### config.mk
export PLATFORM = ihp-sg13g2
export DESIGN_NAME = soc_system_flag_pio
export DESIGN_NICKNAME = d
export VERILOG_FILES = /design/src/rtl/soc_system_pio_pkg.sv /design/src/rtl/soc_system_pio_debounce.sv /design/src/rtl/soc_system_flag_pio.sv
export SDC_FILE = /design/constraint.sdc
export NUM_CORES = 1
export LEC_CHECK = 0
export BUFFER_PORTS_ARGS = -buffer_cell sg13g2_buf_4
export CAP_MARGIN = 0
export CORE_ASPECT_RATIO = 1.2
export CORE_MARGIN = 20
export CORE_UTILIZATION = 56
export CTS_CLUSTER_SIZE = 5
export DETAILED_ROUTE_END_ITERATION = 12
export PLACE_DENSITY_LB_ADDON = 0.25
export SETUP_SLACK_MARGIN = 0.15
export SYNTH_ARGS = -nofsm -noshare
export SYNTH_HDL_FRONTEND = slang
export SYNTH_SLANG_ARGS = --single-unit
### constraint.sdc
create_clock -name clk -period 2.3 [get_ports clk]
set_input_delay 0 -clock clk [delete_from_list [all_inputs] [get_ports clk]]
set_output_delay 0 -clock clk [all_outputs]
set_load 0.1 [all_outputs]
### src/rtl/soc_system_pio_pkg.sv
// Shared constants for the flag PIO: register word addresses, edge-type
// selectors and the event counter saturation value.
package soc_system_pio_pkg;

    localparam logic [1:0] ADDR_DATA     = 2'd0;
    localparam logic [1:0] ADDR_IRQ_MASK = 2'd1;
    localparam logic [1:0] ADDR_EDGE_CAP = 2'd2;
    localparam logic [1:0] ADDR_EVT_CNT  = 2'd3;

    localparam int EDGE_RISING  = 0;
    localparam int EDGE_FALLING = 1;
    localparam int EDGE_ANY     = 2;

    localparam logic [31:0] EVT_CNT_MAX = 32'hFFFF_FFFF;

endpackage

### src/rtl/soc_system_pio_debounce.sv
// One flag bit: 2-flop synchroniser followed by an optional stability filter.
// filt only follows the synchronised input once it has differed for DEBOUNCE_CYCLES cycles.
module soc_system_pio_debounce #(
    parameter int DEBOUNCE_CYCLES = 0
) (
    input  logic clk,
    input  logic reset,
    input  logic in_bit,
    output logic filt
);

    logic s1;
    logic s2;

    always_ff @(posedge clk or posedge reset) begin
        if (reset) begin
            s1 <= 1'b0;
            s2 <= 1'b0;
        end else begin
            s1 <= in_bit;
            s2 <= s1;
        end
    end

    generate
        if (DEBOUNCE_CYCLES == 0) begin : g_bypass
            assign filt = s2;
        end else begin : g_filter
            localparam int CW = $clog2(DEBOUNCE_CYCLES + 1);
            localparam logic [CW-1:0] LAST = CW'(DEBOUNCE_CYCLES - 1);

            logic [CW-1:0] cnt;
            logic          filt_q;

            // Any return to the filtered value restarts the stability count.
            always_ff @(posedge clk or posedge reset) begin
                if (reset) begin
                    cnt    <= '0;
                    filt_q <= 1'b0;
                end else if (s2 == filt_q) begin
                    cnt <= '0;
                end else if (cnt == LAST) begin
                    filt_q <= s2;
                    cnt    <= '0;
                end else begin
                    cnt <= cnt + 1'b1;
                end
            end

            assign filt = filt_q;
        end
    endgenerate

endmodule

### src/rtl/soc_system_flag_pio.sv
// Avalon-MM input PIO for status flags: synchronised/debounced inputs, W1C edge
// capture, interrupt mask, level irq and a saturating event counter.
module soc_system_flag_pio
    import soc_system_pio_pkg::*;
#(
    parameter int WIDTH           = 6,
    parameter int EDGE_TYPE       = 0,
    parameter int DEBOUNCE_CYCLES = 0
) (
    input  logic             clk,
    input  logic             reset,
    input  logic [1:0]       address,
    input  logic             read,
    input  logic             write,
    input  logic [31:0]      writedata,
    output logic [31:0]      readdata,
    input  logic [WIDTH-1:0] in_port,
    output logic             irq
);

    logic [WIDTH-1:0] filt;
    logic [WIDTH-1:0] prev;
    logic [WIDTH-1:0] edge_vec;
    logic [WIDTH-1:0] edge_capture;
    logic [WIDTH-1:0] irq_mask;
    logic [WIDTH-1:0] cap_clear;
    logic [31:0]      event_count;
    logic [31:0]      read_mux;
    logic             wr_mask;
    logic             wr_cap;
    logic             wr_cnt;
    logic             new_event;

    genvar gi;
    generate
        for (gi = 0; gi < WIDTH; gi++) begin : g_bit
            soc_system_pio_debounce #(
                .DEBOUNCE_CYCLES(DEBOUNCE_CYCLES)
            ) u_debounce (
                .clk   (clk),
                .reset (reset),
                .in_bit(in_port[gi]),
                .filt  (filt[gi])
            );
        end
    endgenerate

    always_ff @(posedge clk or posedge reset) begin
        if (reset) begin
            prev <= '0;
        end else begin
            prev <= filt;
        end
    end

    always_comb begin
        edge_vec = '0;
        if (EDGE_TYPE == EDGE_RISING) begin
            edge_vec = filt & ~prev;
        end else if (EDGE_TYPE == EDGE_FALLING) begin
            edge_vec = ~filt & prev;
        end else begin
            edge_vec = filt ^ prev;
        end
    end

    // Bus: a strobe is accepted in the cycle it is high (no wait states); a read
    // returns data one cycle later and sees register values from before any
    // write accepted in the same cycle.
    assign wr_mask   = write && (address == ADDR_IRQ_MASK);
    assign wr_cap    = write && (address == ADDR_EDGE_CAP);
    assign wr_cnt    = write && (address == ADDR_EVT_CNT);
    assign cap_clear = wr_cap ? writedata[WIDTH-1:0] : '0;
    assign new_event = |(edge_vec & ~edge_capture);

    always_ff @(posedge clk or posedge reset) begin
        if (reset) begin
            irq_mask     <= '0;
            edge_capture <= '0;
        end else begin
            if (wr_mask) begin
                irq_mask <= writedata[WIDTH-1:0];
            end
            // A fresh edge overrides a clear on the same bit.
            edge_capture <= (edge_capture & ~cap_clear) | edge_vec;
        end
    end

    always_ff @(posedge clk or posedge reset) begin
        if (reset) begin
            event_count <= '0;
        end else if (wr_cnt) begin
            event_count <= {31'd0, new_event};
        end else if (new_event && (event_count != EVT_CNT_MAX)) begin
            event_count <= event_count + 32'd1;
        end
    end

    always_comb begin
        read_mux = '0;
        case (address)
            ADDR_DATA:     read_mux[WIDTH-1:0] = filt;
            ADDR_IRQ_MASK: read_mux[WIDTH-1:0] = irq_mask;
            ADDR_EDGE_CAP: read_mux[WIDTH-1:0] = edge_capture;
            ADDR_EVT_CNT:  read_mux            = event_count;
            default:       read_mux            = '0;
        endcase
    end

    always_ff @(posedge clk or posedge reset) begin
        if (reset) begin
            readdata <= '0;
        end else if (read) begin
            readdata <= read_mux;
        end
    end

    assign irq = |(edge_capture & irq_mask);

endmodule

Word-level counts from Yosys, hierarchy flattened
Index checks and enable logic that the tools add are counted.

word-level totals
  flip-flop bits (word level) = 94
  bits in latches = 0
  bits in writable memories = 0
  bits in read-only memories = 0
  input port bits = 44
  output and inout port bits = 33
  word-level logic and storage cells = 43
  memories = 0

cells by class
  $add $sub $neg = 1
  multipliers = 0
  divide/modulo/power cells = 0
  magnitude comparators = 0
  equal/unequal tests = 4
  shift operators = 0
  mux-type cells = 5
  bitwise logic cells = 8
  reductions and logical operators = 8

operators with widths
  cell                                                                   count
  32-bit two-way mux                                                     2
  32-bit by 1-bit adder with 32-bit output, second input constant        1
  32-bit inequality test, second input constant                          1
  26-bit two-way mux                                                     1
  6-bit bitwise AND                                                      4
  6-bit one-hot mux with 4 select lines                                  1
  6-bit inverter                                                         3
  6-bit OR reduction                                                     2
  6-bit two-way mux                                                      1
  6-bit bitwise OR                                                       1
  2-bit equality test, second input constant                             2
  1-bit logical AND                                                      4
  2-bit by 1-bit equality test with 1-bit output, second input constant  1
  2-bit logical NOT                                                      1
  2-bit nonzero test                                                     1

Longest topological paths before layout
Gate-level depths: netlist of run 1.

  depth after elaboration = 7
  gate-level depth with buffers = 9
  mapped depth without buffers = 5

Cells and area by module
From an unflattened synthesis of run 1, not the netlist that was laid out.

second synthesis, totals
  cell total of the unflattened synthesis = 414
  area total of the unflattened synthesis = 7949.5 um^2

by module, submodules not included
  module                   times used  cells each  area each (um^2)  sequential area each (um^2)
  soc_system_flag_pio      1           396         7318.0            4017.1
  soc_system_pio_debounce  6           3           105.2             98.0

Worst setup path before layout of run 1
OpenSTA, ideal clock, no wires.

  path type = flip-flop to flip-flop
  from = reg event_count[5]
  to = reg event_count[19]
  setup time = 122 ps
  data arrival time = 1356 ps
  required time = 2178 ps
  setup slack = 822 ps
  cell stages (with the launch flop) = 9
  buffers on the path = 3
  period minus slack after synthesis = 1478 ps
  cells stage by stage = dfrbpq_1 -> nand4_1 -> or4_1 -> buf_4 -> or2_2 -> buf_4 -> buf_8 -> nor4_1 -> mux2_1

on the way
  cells in the longest elaborated chain, start to end = 3
  elaborated cells on any way between the ends = 6
  those cells by class = add/sub (1); eq/ne (1); mux (2); reduce/logical (2)

RTL lines
  element                                                                                    line                                                  source
  start: declaration                                                                         soc_system_flag_pio.sv:27                             logic [31:0] event_count;
  start signal: assignment                                                                   soc_system_flag_pio.sv:93                             event_count <= {31'd0, new_event};
  start signal: assignment                                                                   soc_system_flag_pio.sv:95                             event_count <= event_count + 32'd1;
  32-bit by 1-bit adder with 32-bit output / 32-bit inequality test (equally long branches)  soc_system_flag_pio.sv:95, soc_system_flag_pio.sv:94
  32-bit two-way mux / 1-bit logical AND (equally long branches)                             soc_system_flag_pio.sv:94                             end else if (new_event && (event_count != EVT_CNT_MAX)) begin
  32-bit two-way mux / 2-bit nonzero test (equally long branches)                            -

Parallel ways exist; a longest one is shown, timed or not. The select of a mux whose other input is x is not followed.
A chain may end at the register's enable or synchronous reset.

Worst setup path after layout of run 1
  from = reg event_count[5]
  to = reg event_count[28]

Same word-level chain as after synthesis.

==> report_table.html, run 1 <==
<table>
<tr><th>Metric</th><th>Value</th></tr>
<tr><th colspan="2">Run status</th></tr>
<tr><td>Outcome</td><td>finished, violations left</td></tr>
<tr><td>Violations in the final reports</td><td>fanout limit</td></tr>
<tr><th colspan="2">Global routing</th></tr>
<tr><td>Largest net degree at the start of global routing</td><td>17</td></tr>
<tr><td>Number of antenna violations at the first check in global routing</td><td>0</td></tr>
<tr><td>GR Util All Layers</td><td>7.22%</td></tr>
<tr><td>Metal2 track demand over resource in global routing</td><td>19.6%</td></tr>
<tr><td>Global-route layer with the greatest usage</td><td>Metal2</td></tr>
<tr><td>Metal3 usage in global routing</td><td>10.4%</td></tr>
<tr><td>GRT Residual Overflow</td><td>0</td></tr>
<tr><td>Vias in the first global route</td><td>3214</td></tr>
<tr><td>First-pass GRT wire length</td><td>20700 um</td></tr>
<tr><td>Grt Metal4 use</td><td>0%</td></tr>
<tr><th colspan="2">CTS</th></tr>
<tr><td>Total number of H-tree levels</td><td>4</td></tr>
<tr><td>Hold_buf cts</td><td>15</td></tr>
<tr><td>CTS buffer count</td><td>17</td></tr>
<tr><td>PostCTS Resize Cnt</td><td>0</td></tr>
<tr><td>CTS tree</td><td>built</td></tr>
<tr><td>Post CTS Setup Buffer Count</td><td>0</td></tr>
<tr><td>Max Buffers Root-to-Sink</td><td>2</td></tr>
<tr><td>Insertion delay to the later sink of the worst-skew pair</td><td>0.33 ns</td></tr>
<tr><td>Clock root buffer</td><td>sg13g2_buf_4</td></tr>
<tr><td>Clock transition at the register clock pins on the worst setup and hold paths after CTS</td><td>0.04 ns</td></tr>
<tr><td>CTS Sinks</td><td>94</td></tr>
<tr><th colspan="2">Worst setup path</th></tr>
<tr><td>Worst path required time</td><td>2.51 ns</td></tr>
<tr><td>Kind of critical path</td><td>reg2reg</td></tr>
<tr><td>Arrival time at the worst endpoint</td><td>1.94 ns</td></tr>
<tr><td>Crit Path Max Fanout</td><td>8</td></tr>
<tr><td>Type of element capturing the critical path</td><td>flop</td></tr>
<tr><td>Startpoint type of the worst setup path</td><td>flop</td></tr>
<tr><th colspan="2">Logic synthesis</th></tr>
<tr><td>Post-Syn Area per Cell</td><td>19.6 sq um</td></tr>
<tr><td>Unique masters post-synth</td><td>29</td></tr>
<tr><td>Post-synthesis instance total</td><td>406</td></tr>
<tr><td>Synthesis-stage register bit count</td><td>94</td></tr>
<tr><td>Share of synthesized area occupied by flip-flops and latches</td><td>57.9%</td></tr>
<tr><td>Post-Synthesis Net Count</td><td>450</td></tr>
<tr><td>Mapped Area</td><td>0.00795 sq mm</td></tr>
<tr><td>Syn. warnings</td><td>1</td></tr>
<tr><th colspan="2">Power and ir drop</th></tr>
<tr><td>Power dissipated by switching net loads</td><td>0.000643 W</td></tr>
<tr><td>Leak</td><td>329 nW</td></tr>
<tr><td>Internal portion of total power</td><td>0.00298 W</td></tr>
<tr><td>Combinational share of power</td><td>9.9%</td></tr>
<tr><td>Share of total power in sequential cells</td><td>65.0%</td></tr>
<tr><td>Switching share of total power</td><td>17.8%</td></tr>
<tr><td>Part of the total power dissipated in the clock network</td><td>25.1%</td></tr>
<tr><td>Max IR drop VDD</td><td>4110 uV</td></tr>
<tr><td>Total power per unit cell area</td><td>388 mW/mm^2</td></tr>
<tr><th colspan="2">Floorplanning</th></tr>
<tr><td>Total I/O pin count</td><td>77</td></tr>
<tr><td>Area enclosed by the die boundary</td><td>0.0254 sq mm</td></tr>
<tr><td>Number of rows in the core area</td><td>33</td></tr>
<tr><td>Effective utilization at floorplan</td><td>58.8%</td></tr>
<tr><td>Number of well-tap cells placed</td><td>0</td></tr>
<tr><td>Floorplan core area</td><td>0.0135 sq mm</td></tr>
<tr><td>Horizontal die dimension</td><td>149 um</td></tr>
<tr><td>Die Y</td><td>171 um</td></tr>
<tr><th colspan="2">STA</th></tr>
<tr><td>Worst Hold Margin</td><td>0.0391 ns</td></tr>
<tr><td>Count of final max-slew check failures</td><td>0</td></tr>
<tr><td>Final setup violation count</td><td>0</td></tr>
<tr><td>Pins over their fanout limit</td><td>1</td></tr>
<tr><td>Slew HR</td><td>85.3%</td></tr>
<tr><td>Layout Skew</td><td>0.00564 ns</td></tr>
<tr><td>Minimum clock period</td><td>1.72 ns</td></tr>
<tr><td>Hold Vio Cnt, Final</td><td>0</td></tr>
<tr><td>Pin slew with the least headroom to its limit</td><td>0.370 ns</td></tr>
<tr><td>F_max</td><td>580 MHz</td></tr>
<tr><td>Unrepaired setup endpoints after global routing</td><td>false</td></tr>
<tr><td>Aggregate negative setup slack</td><td>0 ns</td></tr>
<tr><td>Final Cycle Share</td><td>75.0%</td></tr>
<tr><th colspan="2">Final layout</th></tr>
<tr><td>Number of antenna repair diodes</td><td>0</td></tr>
<tr><td>Share of cells above drive strength 1</td><td>15.0%</td></tr>
<tr><td>Final nets</td><td>550</td></tr>
<tr><td>Area of all sequential standard cells</td><td>0.00460 sq mm</td></tr>
<tr><td>Commonest cells after routing, fill and taps aside</td><td>94 x sg13g2_dfrbpq_1, 51 x sg13g2_buf_4, 48 x sg13g2_inv_1</td></tr>
<tr><td>Most frequent standard cell in the layout excluding fill and tap cells</td><td>sg13g2_dfrbpq_1</td></tr>
<tr><td>Total area of multi-input combinational cells</td><td>0.00281 sq mm</td></tr>
<tr><td>Area growth, synth to finish</td><td>17.5%</td></tr>
<tr><td>Number of fill cells</td><td>599</td></tr>
<tr><th colspan="2">Route</th></tr>
<tr><td>Router iterations before antenna repair</td><td>4</td></tr>
<tr><td>Routed wire length per instance</td><td>25.3 um</td></tr>
<tr><td>Routed via count divided by cell count</td><td>6.16</td></tr>
<tr><td>WL final</td><td>12800 um</td></tr>
<tr><td>DRC violations left</td><td>0</td></tr>
<tr><td>Violation count after the first detailed-route iteration</td><td>128</td></tr>
<tr><td>Residual antenna-violating net count after detailed routing</td><td>0</td></tr>
<tr><td>Vias after detailed routing</td><td>3115</td></tr>
<tr><th colspan="2">Place</th></tr>
<tr><td>DP HPWL</td><td>9890 um</td></tr>
<tr><td>Final weighted congestion of routability-driven global placement</td><td>0.499</td></tr>
<tr><td>Port buffer count</td><td>50</td></tr>
<tr><th colspan="2">Job</th></tr>
<tr><td>Max capacitance violation total</td><td>0</td></tr>
<tr><th colspan="2">Worst hold path</th></tr>
<tr><td>Min-delay worst type</td><td>in2async</td></tr>
</table>
[worst max-delay path, cell delays in order, from the launching register on]
cell             delay [ns]
sg13g2_dfrbpq_1        0.25
sg13g2_nand4_1         0.21
sg13g2_or4_1           0.35
sg13g2_or2_2           0.21
sg13g2_buf_1           0.14
sg13g2_nor4_1          0.24
sg13g2_mux2_1          0.21
[synthesized netlist by cell type]
master	count	area (sq um)
sg13g2_or2_2	2	21.8
sg13g2_a22oi_1	32	347
sg13g2_dfrbpq_1	94	4600
sg13g2_or2_1	7	63.5
sg13g2_and3_1	4	50.8
sg13g2_nor2_2	1	10.9
sg13g2_dlygate4sd2_1	2	29.0
sg13g2_inv_1	46	250
sg13g2_buf_2	1	9.07
sg13g2_a21oi_1	8	72.6
sg13g2_nand2_1	14	102
sg13g2_or4_1	4	58.1
sg13g2_buf_4	7	102
sg13g2_and2_1	23	209
sg13g2_mux2_1	40	726
sg13g2_a221oi_1	1	14.5
sg13g2_nand3_1	9	81.6
sg13g2_nor2_1	40	290
sg13g2_nand4_1	6	65.3
sg13g2_and4_1	1	14.5
sg13g2_nor2b_1	6	54.4
sg13g2_buf_1	14	102
sg13g2_o21ai_1	2	18.1
sg13g2_nor4_1	18	196
sg13g2_nor3_1	12	109
sg13g2_buf_8	2	47.2
sg13g2_or3_2	2	29.0
sg13g2_nor4_2	2	43.5
sg13g2_mux4_1	6	229
[layer usage]
| layer | vias to the layer above | wire length (um) | share of wire [%] |
|---|---|---|---|
| Metal2 | 1383 | 7380 | 58 |
| Metal1 | 1684 | - | - |
| Metal5 | - | 0 | 0 |
| Metal4 | 0 | 248 | 1.9 |
| Metal3 | 48 | 5190 | 41 |
[flip-flops by register name, summed over array words and instances, names as in the netlist]
name	flops
g_bit.u_debounce.filt	6
prev	6
readdata	32
event_count	32
irq_mask	6
g_bit.u_debounce.s1	6
edge_capture	6
[area by class of cell]
type | instances | area share [%]
clock buffer | 17 | 4.19
multi-input combinational | 240 | 30.0
timing repair buffer | 107 | 13.7
clock inverter | 2 | 0.117
inverter | 46 | 2.68
sequential | 94 | 49.3
[power groups by stage]
stage	Sequential (W)	Combinational (W)	Clock [W]
after floorplan	0.00246	0.000159	0
after global placement	0.00238	0.000328	0
after detailed placement	0.00238	0.000338	0
after CTS	0.00235	0.000361	0.000929
after global routing	0.00236	0.000382	0.000989
final	0.00235	0.000359	0.000909
[final timing paths]
path / start / end / slack, ns / depth (start not counted)
worst min-delay path: reset / readdata[6] / 0.04 / 3
worst min register to register: g_bit[0].u_debounce.s1 / g_bit[0].u_debounce.filt / 0.19 / 0
max in group asynchronous: reset / readdata[24] / 1.66 / 6
min in group clk: address[0] / readdata[1] / 0.05 / 3
worst max-delay path: event_count[5] / event_count[28] / 0.58 / 6
worst max register to register: event_count[5] / event_count[28] / 0.58 / 6
[through the flow]
step           utilization [%]  total power (W)  area, sq um  std cells  worst slack [ns]
2_1_floorplan                -          0.00261         7950        406             0.471
3_3_place_gp              64.3          0.00270         8700        472             0.651
3_5_place_dp              64.3          0.00272         8700        472             0.592
4_1_cts                   69.1          0.00364         9340        506             0.577
5_1_grt                   69.1          0.00373         9340        506             0.487
6_report                  69.1          0.00362         9340        506             0.576
[cells by family (layout without fill, tap and decap cells)]
| family | after synthesis | after routing | share of synthesized area, % |
|---|---|---|---|
| AND/OR/NAND/NOR | 151 | 151 | 17.6 |
| flip-flops | 94 | 94 | 57.9 |
| buffers and inverters | 72 | 172 | 6.78 |
| multiplexers | 46 | 46 | 12.0 |
| AO/OA/AOI/OAI | 43 | 43 | 5.69 |
No activity file was read; power rests on OpenSTA's default activity.
==> run 2, diff against run 1 <==
--- a/config.mk
+++ b/config.mk
@@ -5,11 +5,12 @@
 export SDC_FILE = /design/constraint.sdc
 export NUM_CORES = 1
 export LEC_CHECK = 0
+export ABC_AREA = 1
 export BUFFER_PORTS_ARGS = -buffer_cell sg13g2_buf_4
 export CAP_MARGIN = 0
 export CORE_ASPECT_RATIO = 1.2
 export CORE_MARGIN = 20
-export CORE_UTILIZATION = 56
+export CORE_UTILIZATION = 51
 export CTS_CLUSTER_SIZE = 5
 export DETAILED_ROUTE_END_ITERATION = 12
 export PLACE_DENSITY_LB_ADDON = 0.25
==> constraint.sdc (replaced) <==
create_clock -name clk -period 1.5 [get_ports clk]
set_input_delay 0 -clock clk [delete_from_list [all_inputs] [get_ports clk]]
set_output_delay 0 -clock clk [all_outputs]
set_load 0.1 [all_outputs]
==> run 2 against run 1 <==
The run ends with fanout limit, setup timing unresolved. Clock skew is essentially flat. Design area grew 11%. Sequential power grew 57%. Wire length grew 27%. Count of clock-buffer cells in the layout is the same. Power grew 64%. Cell count grew 34%. Synthesized cell count grew 17%. Sequential share of layout area shrank 5.0 points. Sequential cell count is the same. Clock power grew 55%. Setup slack lost 1.5 ns.
==> report_table.html, run 2 <==
<table>
<tr><th>Metric</th><th>Value</th></tr>
<tr><th colspan="2">Logic synthesis</th></tr>
<tr><td>Most used flip-flop cell after synthesis</td><td>sg13g2_dfrbpq_1</td></tr>
<tr><td>Cell with the most instances after synthesis</td><td>sg13g2_dfrbpq_1</td></tr>
<tr><td>Post-synthesis instance total</td><td>473 (+17%)</td></tr>
<tr><td>Post-Syn Area per Cell</td><td>16.8 sq um (-14%)</td></tr>
<tr><td>Unique masters post-synth</td><td>27 (-6.9%)</td></tr>
<tr><td>Post-Synthesis Net Count</td><td>517 (+15%)</td></tr>
<tr><td>Cells taking the most area after synthesis</td><td>sg13g2_dfrbpq_1 58%, sg13g2_nand2_1 6.8%, sg13g2_inv_1 4.4%</td></tr>
<tr><td>Mapped Area</td><td>0.00795 sq mm (about the same)</td></tr>
<tr><td>List of most frequent post-synthesis cells</td><td>94 x sg13g2_dfrbpq_1, 75 x sg13g2_nand2_1, 65 x sg13g2_inv_1</td></tr>
<tr><td>Proportion of netlist area held by the largest area contributor</td><td>57.9% (about the same)</td></tr>
<tr><td>Share of synthesized area occupied by flip-flops and latches</td><td>57.9% (about the same)</td></tr>
<tr><td>Library cell with the largest summed area after synthesis</td><td>sg13g2_dfrbpq_1</td></tr>
<tr><td>Syn. warnings</td><td>1 (unchanged)</td></tr>
<tr><td>Synthesis-stage register bit count</td><td>94 (unchanged)</td></tr>
<tr><th colspan="2">Floorplanning</th></tr>
<tr><td>Die Y</td><td>177 um (+3.7%)</td></tr>
<tr><td>Number of rows in the core area</td><td>35 (+6.1%)</td></tr>
<tr><td>Horizontal die dimension</td><td>154 um (+3.5%)</td></tr>
<tr><td>Area enclosed by the die boundary</td><td>0.0272 sq mm (+7.3%)</td></tr>
<tr><td>Total I/O pin count</td><td>77 (unchanged)</td></tr>
<tr><td>Effective utilization at floorplan</td><td>52.9% (-5.9 points)</td></tr>
<tr><td>Floorplan core area</td><td>0.0151 sq mm (+11%)</td></tr>
<tr><td>Number of well-tap cells placed</td><td>0 (unchanged)</td></tr>
<tr><th colspan="2">CTS</th></tr>
<tr><td>Max Buffers Root-to-Sink</td><td>2 (unchanged)</td></tr>
<tr><td>Total number of H-tree levels</td><td>4 (unchanged)</td></tr>
<tr><td>CTS buffer count</td><td>17 (unchanged)</td></tr>
<tr><td>CTS tree</td><td>built</td></tr>
<tr><td>Clock root buffer</td><td>sg13g2_buf_4</td></tr>
<tr><td>Clock transition at the register clock pins on the worst setup and hold paths after CTS</td><td>0.04 ns (about the same)</td></tr>
<tr><td>CTS Sinks</td><td>94 (unchanged)</td></tr>
<tr><td>Insertion delay to the later sink of the worst-skew pair</td><td>0.33 ns (about the same)</td></tr>
<tr><th colspan="2">STA</th></tr>
<tr><td>Minimum clock period</td><td>2.42 ns (+0.694 ns)</td></tr>
<tr><td>F_max</td><td>414 MHz (-29%)</td></tr>
<tr><td>Hold Vio Cnt, Final</td><td>0 (unchanged)</td></tr>
<tr><td>Setup ws final</td><td>-0.918 ns (-1.49 ns)</td></tr>
<tr><td>Aggregate negative setup slack</td><td>-24.40 ns (-24.40 ns)</td></tr>
<tr><td>Final Cycle Share</td><td>161% (+86 points)</td></tr>
<tr><td>Final setup violation count</td><td>32 (+32)</td></tr>
<tr><td>Pins over their fanout limit</td><td>1 (unchanged)</td></tr>
<tr><td>Unrepaired setup endpoints after global routing</td><td>true</td></tr>
<tr><td>Pin slew with the least headroom to its limit</td><td>0.298 ns (-0.0716 ns)</td></tr>
<tr><td>Slew HR</td><td>88.1% (+2.9 points)</td></tr>
<tr><td>Count of final max-slew check failures</td><td>0 (unchanged)</td></tr>
<tr><td>Layout Skew</td><td>0.00590 ns (+0.000259 ns)</td></tr>
<tr><th colspan="2">Worst setup path</th></tr>
<tr><td>Kind of critical path</td><td>reg2reg</td></tr>
<tr><td>Crit Path Max Fanout</td><td>3 (-5)</td></tr>
<tr><td>Cell class contributing the biggest share of worst-path delay</td><td>buffers and inverters</td></tr>
<tr><td>CP bufs+invs</td><td>22 (+21)</td></tr>
<tr><td>Startpoint type of the worst setup path</td><td>flop</td></tr>
<tr><td>Most common cell type on the critical path</td><td>sg13g2_buf_1</td></tr>
<tr><td>Master of the slowest instance on the critical path</td><td>sg13g2_dfrbpq_1</td></tr>
<tr><td>Worst path max stage delay</td><td>0.19 ns (-0.16 ns)</td></tr>
<tr><td>Worst path required time</td><td>1.72 ns (-0.79 ns)</td></tr>
<tr><td>Type of element capturing the critical path</td><td>flop</td></tr>
<tr><td>Arrival time at the worst endpoint</td><td>2.63 ns (+0.69 ns)</td></tr>
<tr><th colspan="2">Run status</th></tr>
<tr><td>Violations in the final reports</td><td>fanout limit, setup timing</td></tr>
<tr><td>Outcome</td><td>finished, violations left</td></tr>
<tr><th colspan="2">Place</th></tr>
<tr><td>DP HPWL</td><td>12100 um (+22%)</td></tr>
<tr><td>Final weighted congestion of routability-driven global placement</td><td>0.493 (-1.1%)</td></tr>
<tr><td>Port buffer count</td><td>50 (unchanged)</td></tr>
<tr><td>Place WS</td><td>-0.745 ns (-1.34 ns)</td></tr>
<tr><td>Total placed instance area</td><td>0.00921 sq mm (+5.9%)</td></tr>
<tr><th colspan="2">Route</th></tr>
<tr><td>WL final</td><td>16300 um (+27%)</td></tr>
<tr><td>Residual antenna-violating net count after detailed routing</td><td>0 (unchanged)</td></tr>
<tr><td>DRC violations left</td><td>0 (unchanged)</td></tr>
<tr><td>Vias after detailed routing</td><td>4033 (+29%)</td></tr>
<tr><td>Violation count after the first detailed-route iteration</td><td>230 (+80%)</td></tr>
<tr><td>Router iterations before antenna repair</td><td>4 (unchanged)</td></tr>
<tr><td>Routed via count divided by cell count</td><td>5.94 (-3.5%)</td></tr>
<tr><td>Routed wire length per instance</td><td>24.0 um (-5.2%)</td></tr>
<tr><th colspan="2">Final layout</th></tr>
<tr><td>Commonest cells after routing, fill and taps aside</td><td>120 x sg13g2_buf_1, 94 x sg13g2_dfrbpq_1, 68 x sg13g2_nand2_1</td></tr>
<tr><td>Final nets</td><td>723 (+31%)</td></tr>
<tr><td>Area growth, synth to finish</td><td>30.7%</td></tr>
<tr><td>Final Cell Area</td><td>0.0104 sq mm (+11%)</td></tr>
<tr><td>Top flop regs</td><td>event_count: 32 flops, readdata: 32 flops</td></tr>
<tr><td>Area of all sequential standard cells</td><td>0.00460 sq mm (unchanged)</td></tr>
<tr><td>Number of antenna repair diodes</td><td>0 (unchanged)</td></tr>
<tr><td>Share of cells above drive strength 1</td><td>16.3% (+1.3 points)</td></tr>
<tr><td>Most frequent standard cell in the layout excluding fill and tap cells</td><td>sg13g2_buf_1</td></tr>
<tr><td>Number of fill cells</td><td>700 (+17%)</td></tr>
<tr><td>Total area of multi-input combinational cells</td><td>0.00278 sq mm (-0.97%)</td></tr>
<tr><th colspan="2">Power and ir drop</th></tr>
<tr><td>Total power per unit cell area</td><td>571 mW/mm^2 (+47%)</td></tr>
<tr><td>Max IR drop VDD</td><td>12400 uV (+200%)</td></tr>
<tr><td>Leak</td><td>367 nW (+11%)</td></tr>
<tr><th colspan="2">Job</th></tr>
<tr><td>Max capacitance violation total</td><td>0 (unchanged)</td></tr>
<tr><th colspan="2">Global routing</th></tr>
<tr><td>Vias in the first global route</td><td>3996 (+24%)</td></tr>
<tr><td>Largest net degree at the start of global routing</td><td>17 (unchanged)</td></tr>
<tr><td>First-pass GRT wire length</td><td>25900 um (+25%)</td></tr>
<tr><td>GR Util All Layers</td><td>8.35% (+1.1 points)</td></tr>
<tr><td>Number of antenna violations at the first check in global routing</td><td>0 (unchanged)</td></tr>
<tr><td>GRT Residual Overflow</td><td>0 (unchanged)</td></tr>
<tr><th colspan="2">Worst hold path</th></tr>
<tr><td>Min-delay worst type</td><td>in2reg</td></tr>
</table>
-- run 2: logic make-up after synthesis --
kind of cell           Yosys count  synth area share [%]
AO/OA/AOI/OAI                   79                  10.6
XOR/XNOR                         6                  1.09
buffers and inverters           86                  7.78
flip-flops                      94                  57.9
AND/OR/NAND/NOR                208                  22.7
-- run 2: metrics by stage --
| stage | utilization [%] | hold slack [ns] | total power (W) | cells |
|---|---|---|---|---|
| finish | 69.1 | 0.0251 | 0.00593 | 679 |
| floorplan | - | 0.0322 | 0.00422 | 473 |
| detailed placement | 61.2 | 0.0922 | 0.00447 | 605 |
| global placement | 61.2 | 0.0922 | 0.00445 | 605 |
| CTS | 67.6 | 0.0104 | 0.00591 | 674 |
| global route | 69.1 | 0.0220 | 0.00613 | 679 |
-- run 2: final cells by class --
cell class	count	share of cell area, %
Sequential cell	94	44.3
Multi-Input combinational cell	293	26.7
Timing Repair Buffer	208	21.7
Clock buffer	17	3.77
Inverter	65	3.45
Clock inverter	2	0.105
-- run 2: what timing repair did --
item,in CTS,in global routing
endpoints found under the setup margin,32,32
pin swaps,2,9
gates resized for setup,14,26
gates cloned,0,0
setup buffers,35,5
endpoints found under the hold margin,25,0
hold buffers,15,0
-- run 2: where the power goes --
part | total, W | switching, W | internal (W)
Clock | 0.00141 | 0.000605 | 0.000808
Combinational | 0.000839 | 0.000492 | 0.000346
Sequential | 0.00368 | 0.0000748 | 0.00361
Total | 0.00593 | 0.00117 | 0.00476
-- run 2: layer usage --
layer / track usage, % / vias to the layer above / part of all wire (%) / wire, um
Metal1: - / 2082 / - / -
Metal5: 0 / - / 0.20 / 32
Metal3: 11.8 / 124 / 39 / 6310
Metal4: 0.186 / 4 / 6.1 / 999
Metal2: 22.9 / 1823 / 55 / 8960
-- run 2: worst register-to-register path: cells and delay by family (launching register included) --
| family | cells | stage delay (ns) |
|---|---|---|
| DFF | 1 | 0.19 |
| buffers and inverters | 22 | 1.50 |
| and+or+nand+nor | 8 | 0.63 |
-- run 2: path summary, 6_finish.rpt --
check                                  startpoint                        to  slack [ns]  cells past startpoint
min in group asynchronous                   reset           edge_capture[2]        0.08                      3
min reg2reg                g_bit[1].u_debounce.s1  g_bit[1].u_debounce.filt        0.19                      0
max in group asynchronous                   reset    g_bit[4].u_debounce.s1        1.07                      4
max reg2reg                        event_count[0]            event_count[7]       -0.92                     30
max                                event_count[0]            event_count[7]       -0.92                     30
min                                    address[0]               readdata[5]        0.03                      4
==> run 3, diff against run 2 <==
--- a/config.mk
+++ b/config.mk
@@ -10,7 +10,7 @@
 export CAP_MARGIN = 0
 export CORE_ASPECT_RATIO = 1.2
 export CORE_MARGIN = 20
-export CORE_UTILIZATION = 51
+export CORE_UTILIZATION = 60
 export CTS_CLUSTER_SIZE = 5
 export DETAILED_ROUTE_END_ITERATION = 12
 export PLACE_DENSITY_LB_ADDON = 0.25
==> constraint.sdc (replaced) <==
create_clock -name clk -period 2.88 [get_ports clk]
set_input_delay 0 -clock clk [delete_from_list [all_inputs] [get_ports clk]]
set_output_delay 0 -clock clk [all_outputs]
set_load 0.1 [all_outputs]
==> run 3 against run 2 <==
The flow finishes with violations (fanout limit). Clock skew decreased by 0.0011 ns. Sequential power decreased by 48%. Power down 49%. Largest power group unchanged. Highest routed layer unchanged.
==> report_table.html, run 3 (synthesized netlist as in run 2, its figures left out) <==
<table>
<tr><th>Metric</th><th>Value</th></tr>
<tr><th colspan="2">Global routing</th></tr>
<tr><td>GR Util All Layers</td><td>8.22% (-0.13 points)</td></tr>
<tr><td>First-pass GRT wire length</td><td>22900 um (-11%)</td></tr>
<tr><td>Number of antenna violations at the first check in global routing</td><td>0 (unchanged)</td></tr>
<tr><td>GRT Residual Overflow</td><td>0 (unchanged)</td></tr>
<tr><td>Largest net degree at the start of global routing</td><td>17 (unchanged)</td></tr>
<tr><td>Vias in the first global route</td><td>3614 (-9.6%)</td></tr>
<tr><th colspan="2">Final layout</th></tr>
<tr><td>Number of antenna repair diodes</td><td>0 (unchanged)</td></tr>
<tr><td>Share of cells above drive strength 1</td><td>13.8% (-2.5 points)</td></tr>
<tr><td>Most frequent standard cell in the layout excluding fill and tap cells</td><td>sg13g2_dfrbpq_1</td></tr>
<tr><td>Top flop regs</td><td>event_count: 32 flops, readdata: 32 flops</td></tr>
<tr><td>Post-route insts no fill</td><td>621 (-8.5%)</td></tr>
<tr><td>Utilization of the core after routing</td><td>76.9% (+7.8 points)</td></tr>
<tr><td>Area growth, synth to finish</td><td>22.4%</td></tr>
<tr><td>Final nets</td><td>665 (-8.0%)</td></tr>
<tr><td>Commonest cells after routing, fill and taps aside</td><td>91 x sg13g2_dfrbpq_1, 79 x sg13g2_buf_1, 72 x sg13g2_nand2_1</td></tr>
<tr><th colspan="2">STA</th></tr>
<tr><td>Final setup violation count</td><td>0 (-100%)</td></tr>
<tr><td>Unrepaired setup endpoints after global routing</td><td>true</td></tr>
<tr><td>Minimum clock period</td><td>2.85 ns (+0.435 ns)</td></tr>
<tr><td>Pins over their fanout limit</td><td>1 (unchanged)</td></tr>
<tr><td>Count of final max-slew check failures</td><td>0 (unchanged)</td></tr>
<tr><td>Slew HR</td><td>85.8% (-2.3 points)</td></tr>
<tr><td>Setup ws final</td><td>0.0267 ns (+0.945 ns)</td></tr>
<tr><td>Pin slew with the least headroom to its limit</td><td>0.355 ns (+0.0568 ns)</td></tr>
<tr><td>Layout Skew</td><td>0.00481 ns (-0.00109 ns)</td></tr>
<tr><td>Final Cycle Share</td><td>99.1% (-62 points)</td></tr>
<tr><td>F_max</td><td>350 MHz (-15%)</td></tr>
<tr><td>Worst Hold Margin</td><td>0.0239 ns (-0.00118 ns)</td></tr>
<tr><td>Hold Vio Cnt, Final</td><td>0 (unchanged)</td></tr>
<tr><th colspan="2">Job</th></tr>
<tr><td>Max capacitance violation total</td><td>0 (unchanged)</td></tr>
<tr><th colspan="2">Power and ir drop</th></tr>
<tr><td>Leak</td><td>256 nW (-30%)</td></tr>
<tr><td>Total power per unit cell area</td><td>312 mW/mm^2 (-45%)</td></tr>
<tr><td>Max IR drop VDD</td><td>4930 uV (-60%)</td></tr>
<tr><td>Total design power</td><td>0.00304 W (-49%)</td></tr>
<tr><th colspan="2">Worst setup path</th></tr>
<tr><td>Startpoint type of the worst setup path</td><td>flop</td></tr>
<tr><td>Type of element capturing the critical path</td><td>flop</td></tr>
<tr><td>Worst path required time</td><td>3.10 ns (+1.38 ns)</td></tr>
<tr><td>Master of the slowest instance on the critical path</td><td>sg13g2_dfrbpq_2</td></tr>
<tr><td>Arrival time at the worst endpoint</td><td>3.07 ns (+0.44 ns)</td></tr>
<tr><td>Most common cell type on the critical path</td><td>sg13g2_buf_1</td></tr>
<tr><td>Crit Path Max Fanout</td><td>4 (+1)</td></tr>
<tr><td>Worst path max stage delay</td><td>0.20 ns (about the same)</td></tr>
<tr><td>Kind of critical path</td><td>reg2reg</td></tr>
<tr><th colspan="2">Run status</th></tr>
<tr><td>Violations in the final reports</td><td>fanout limit</td></tr>
<tr><td>Outcome</td><td>finished, violations left</td></tr>
<tr><th colspan="2">CTS</th></tr>
<tr><td>CTS Sinks</td><td>94 (unchanged)</td></tr>
<tr><td>CTS buffer count</td><td>17 (unchanged)</td></tr>
<tr><td>Insertion delay to the later sink of the worst-skew pair</td><td>0.34 ns (about the same)</td></tr>
<tr><td>Max Buffers Root-to-Sink</td><td>2 (unchanged)</td></tr>
<tr><td>Clock root buffer</td><td>sg13g2_buf_4</td></tr>
<tr><td>Total number of H-tree levels</td><td>4 (unchanged)</td></tr>
<tr><td>Clock transition at the register clock pins on the worst setup and hold paths after CTS</td><td>0.03 ns (about the same)</td></tr>
<tr><td>CTS tree</td><td>built</td></tr>
<tr><th colspan="2">Floorplanning</th></tr>
<tr><td>Total I/O pin count</td><td>77 (unchanged)</td></tr>
<tr><td>Die Y</td><td>166 um (-6.0%)</td></tr>
<tr><td>Number of rows in the core area</td><td>32 (-8.6%)</td></tr>
<tr><td>Number of well-tap cells placed</td><td>0 (unchanged)</td></tr>
<tr><td>Area enclosed by the die boundary</td><td>0.0241 sq mm (-11%)</td></tr>
<tr><td>Effective utilization at floorplan</td><td>62.8% (+10 points)</td></tr>
<tr><td>Floorplan core area</td><td>0.0127 sq mm (-16%)</td></tr>
<tr><td>Horizontal die dimension</td><td>145 um (-5.8%)</td></tr>
<tr><th colspan="2">Place</th></tr>
<tr><td>DP HPWL</td><td>11100 um (-7.9%)</td></tr>
<tr><td>Placed insts</td><td>549 (-9.3%)</td></tr>
<tr><td>Place WS</td><td>0.255 ns (+1.00 ns)</td></tr>
<tr><td>Port buffer count</td><td>50 (unchanged)</td></tr>
<tr><td>Final weighted congestion of routability-driven global placement</td><td>0.510 (+3.4%)</td></tr>
<tr><th colspan="2">Route</th></tr>
<tr><td>Residual antenna-violating net count after detailed routing</td><td>0 (unchanged)</td></tr>
<tr><td>Vias after detailed routing</td><td>3920 (-2.8%)</td></tr>
<tr><td>Violation count after the first detailed-route iteration</td><td>357 (+55%)</td></tr>
<tr><td>Router iterations before antenna repair</td><td>4 (unchanged)</td></tr>
<tr><td>WL final</td><td>15300 um (-5.9%)</td></tr>
<tr><td>Routed via count divided by cell count</td><td>6.31 (+6.3%)</td></tr>
<tr><td>Routed wire length per instance</td><td>24.7 um (+2.9%)</td></tr>
<tr><td>DRC violations left</td><td>0 (unchanged)</td></tr>
<tr><th colspan="2">Worst hold path</th></tr>
<tr><td>Min-delay worst type</td><td>in2reg</td></tr>
</table>
run 3: repair_timing:
action,CTS,global route
gates resized for setup,0,14
setup buffers,0,38
endpoints found under the hold margin,24,0
setup endpoints to repair,0,30
hold buffers,15,0
run 3: cell type report:
class                           count  area (sq um)
Timing Repair Buffer              150          1630
Multi-Input combinational cell    293          2740
Inverter                           65           354
Sequential cell                    94          4610
Clock buffer                       17           392
Clock inverter                      2          10.9
Fill cell                         506          2920
run 3: worst paths after layout:
kind                                        start                        to  slack, ns  depth (start not counted)
max                                event_count[0]            event_count[7]       0.03                         34
min                                    address[1]               readdata[9]       0.02                          4
max reg2reg                        event_count[0]            event_count[7]       0.03                         34
min reg2reg                g_bit[2].u_debounce.s1  g_bit[2].u_debounce.filt       0.19                          0
max in group asynchronous                   reset            event_count[9]       2.03                          6
min in group asynchronous                   reset              readdata[29]       0.09                          3
run 3: critical path: cells and delay by family (launching register included):
kind	cells	cell delay, ns
AND/OR/NAND/NOR	8	0.73
flip-flops	1	0.20
buffers and inverters	26	1.81
run 3: power breakdown:
part	switching [W]	internal [W]	total, W
logic	0.000234	0.000139	0.000373
registers	0.0000506	0.00188	0.00193
clock network	0.000308	0.000421	0.000730
run 3: metrics by stage:
step           setup TNS, ns  area, sq um
2_1_floorplan              0         7950
3_3_place_gp               0         8770
3_5_place_dp               0         8770
4_1_cts                    0         9410
5_1_grt               -0.100         9740
6_report                   0         9740
run 3: per-layer routing:
metal / part of all wire, % / up-vias / global-route usage (%) / routed length, um
Metal5: 0.19 / - / 0 / 29
Metal4: 6.4 / 7 / 0.587 / 983
Metal2: 58 / 1784 / 23.6 / 8890
Metal1: - / 1958 / - / -
Metal3: 35 / 171 / 10.4 / 5440
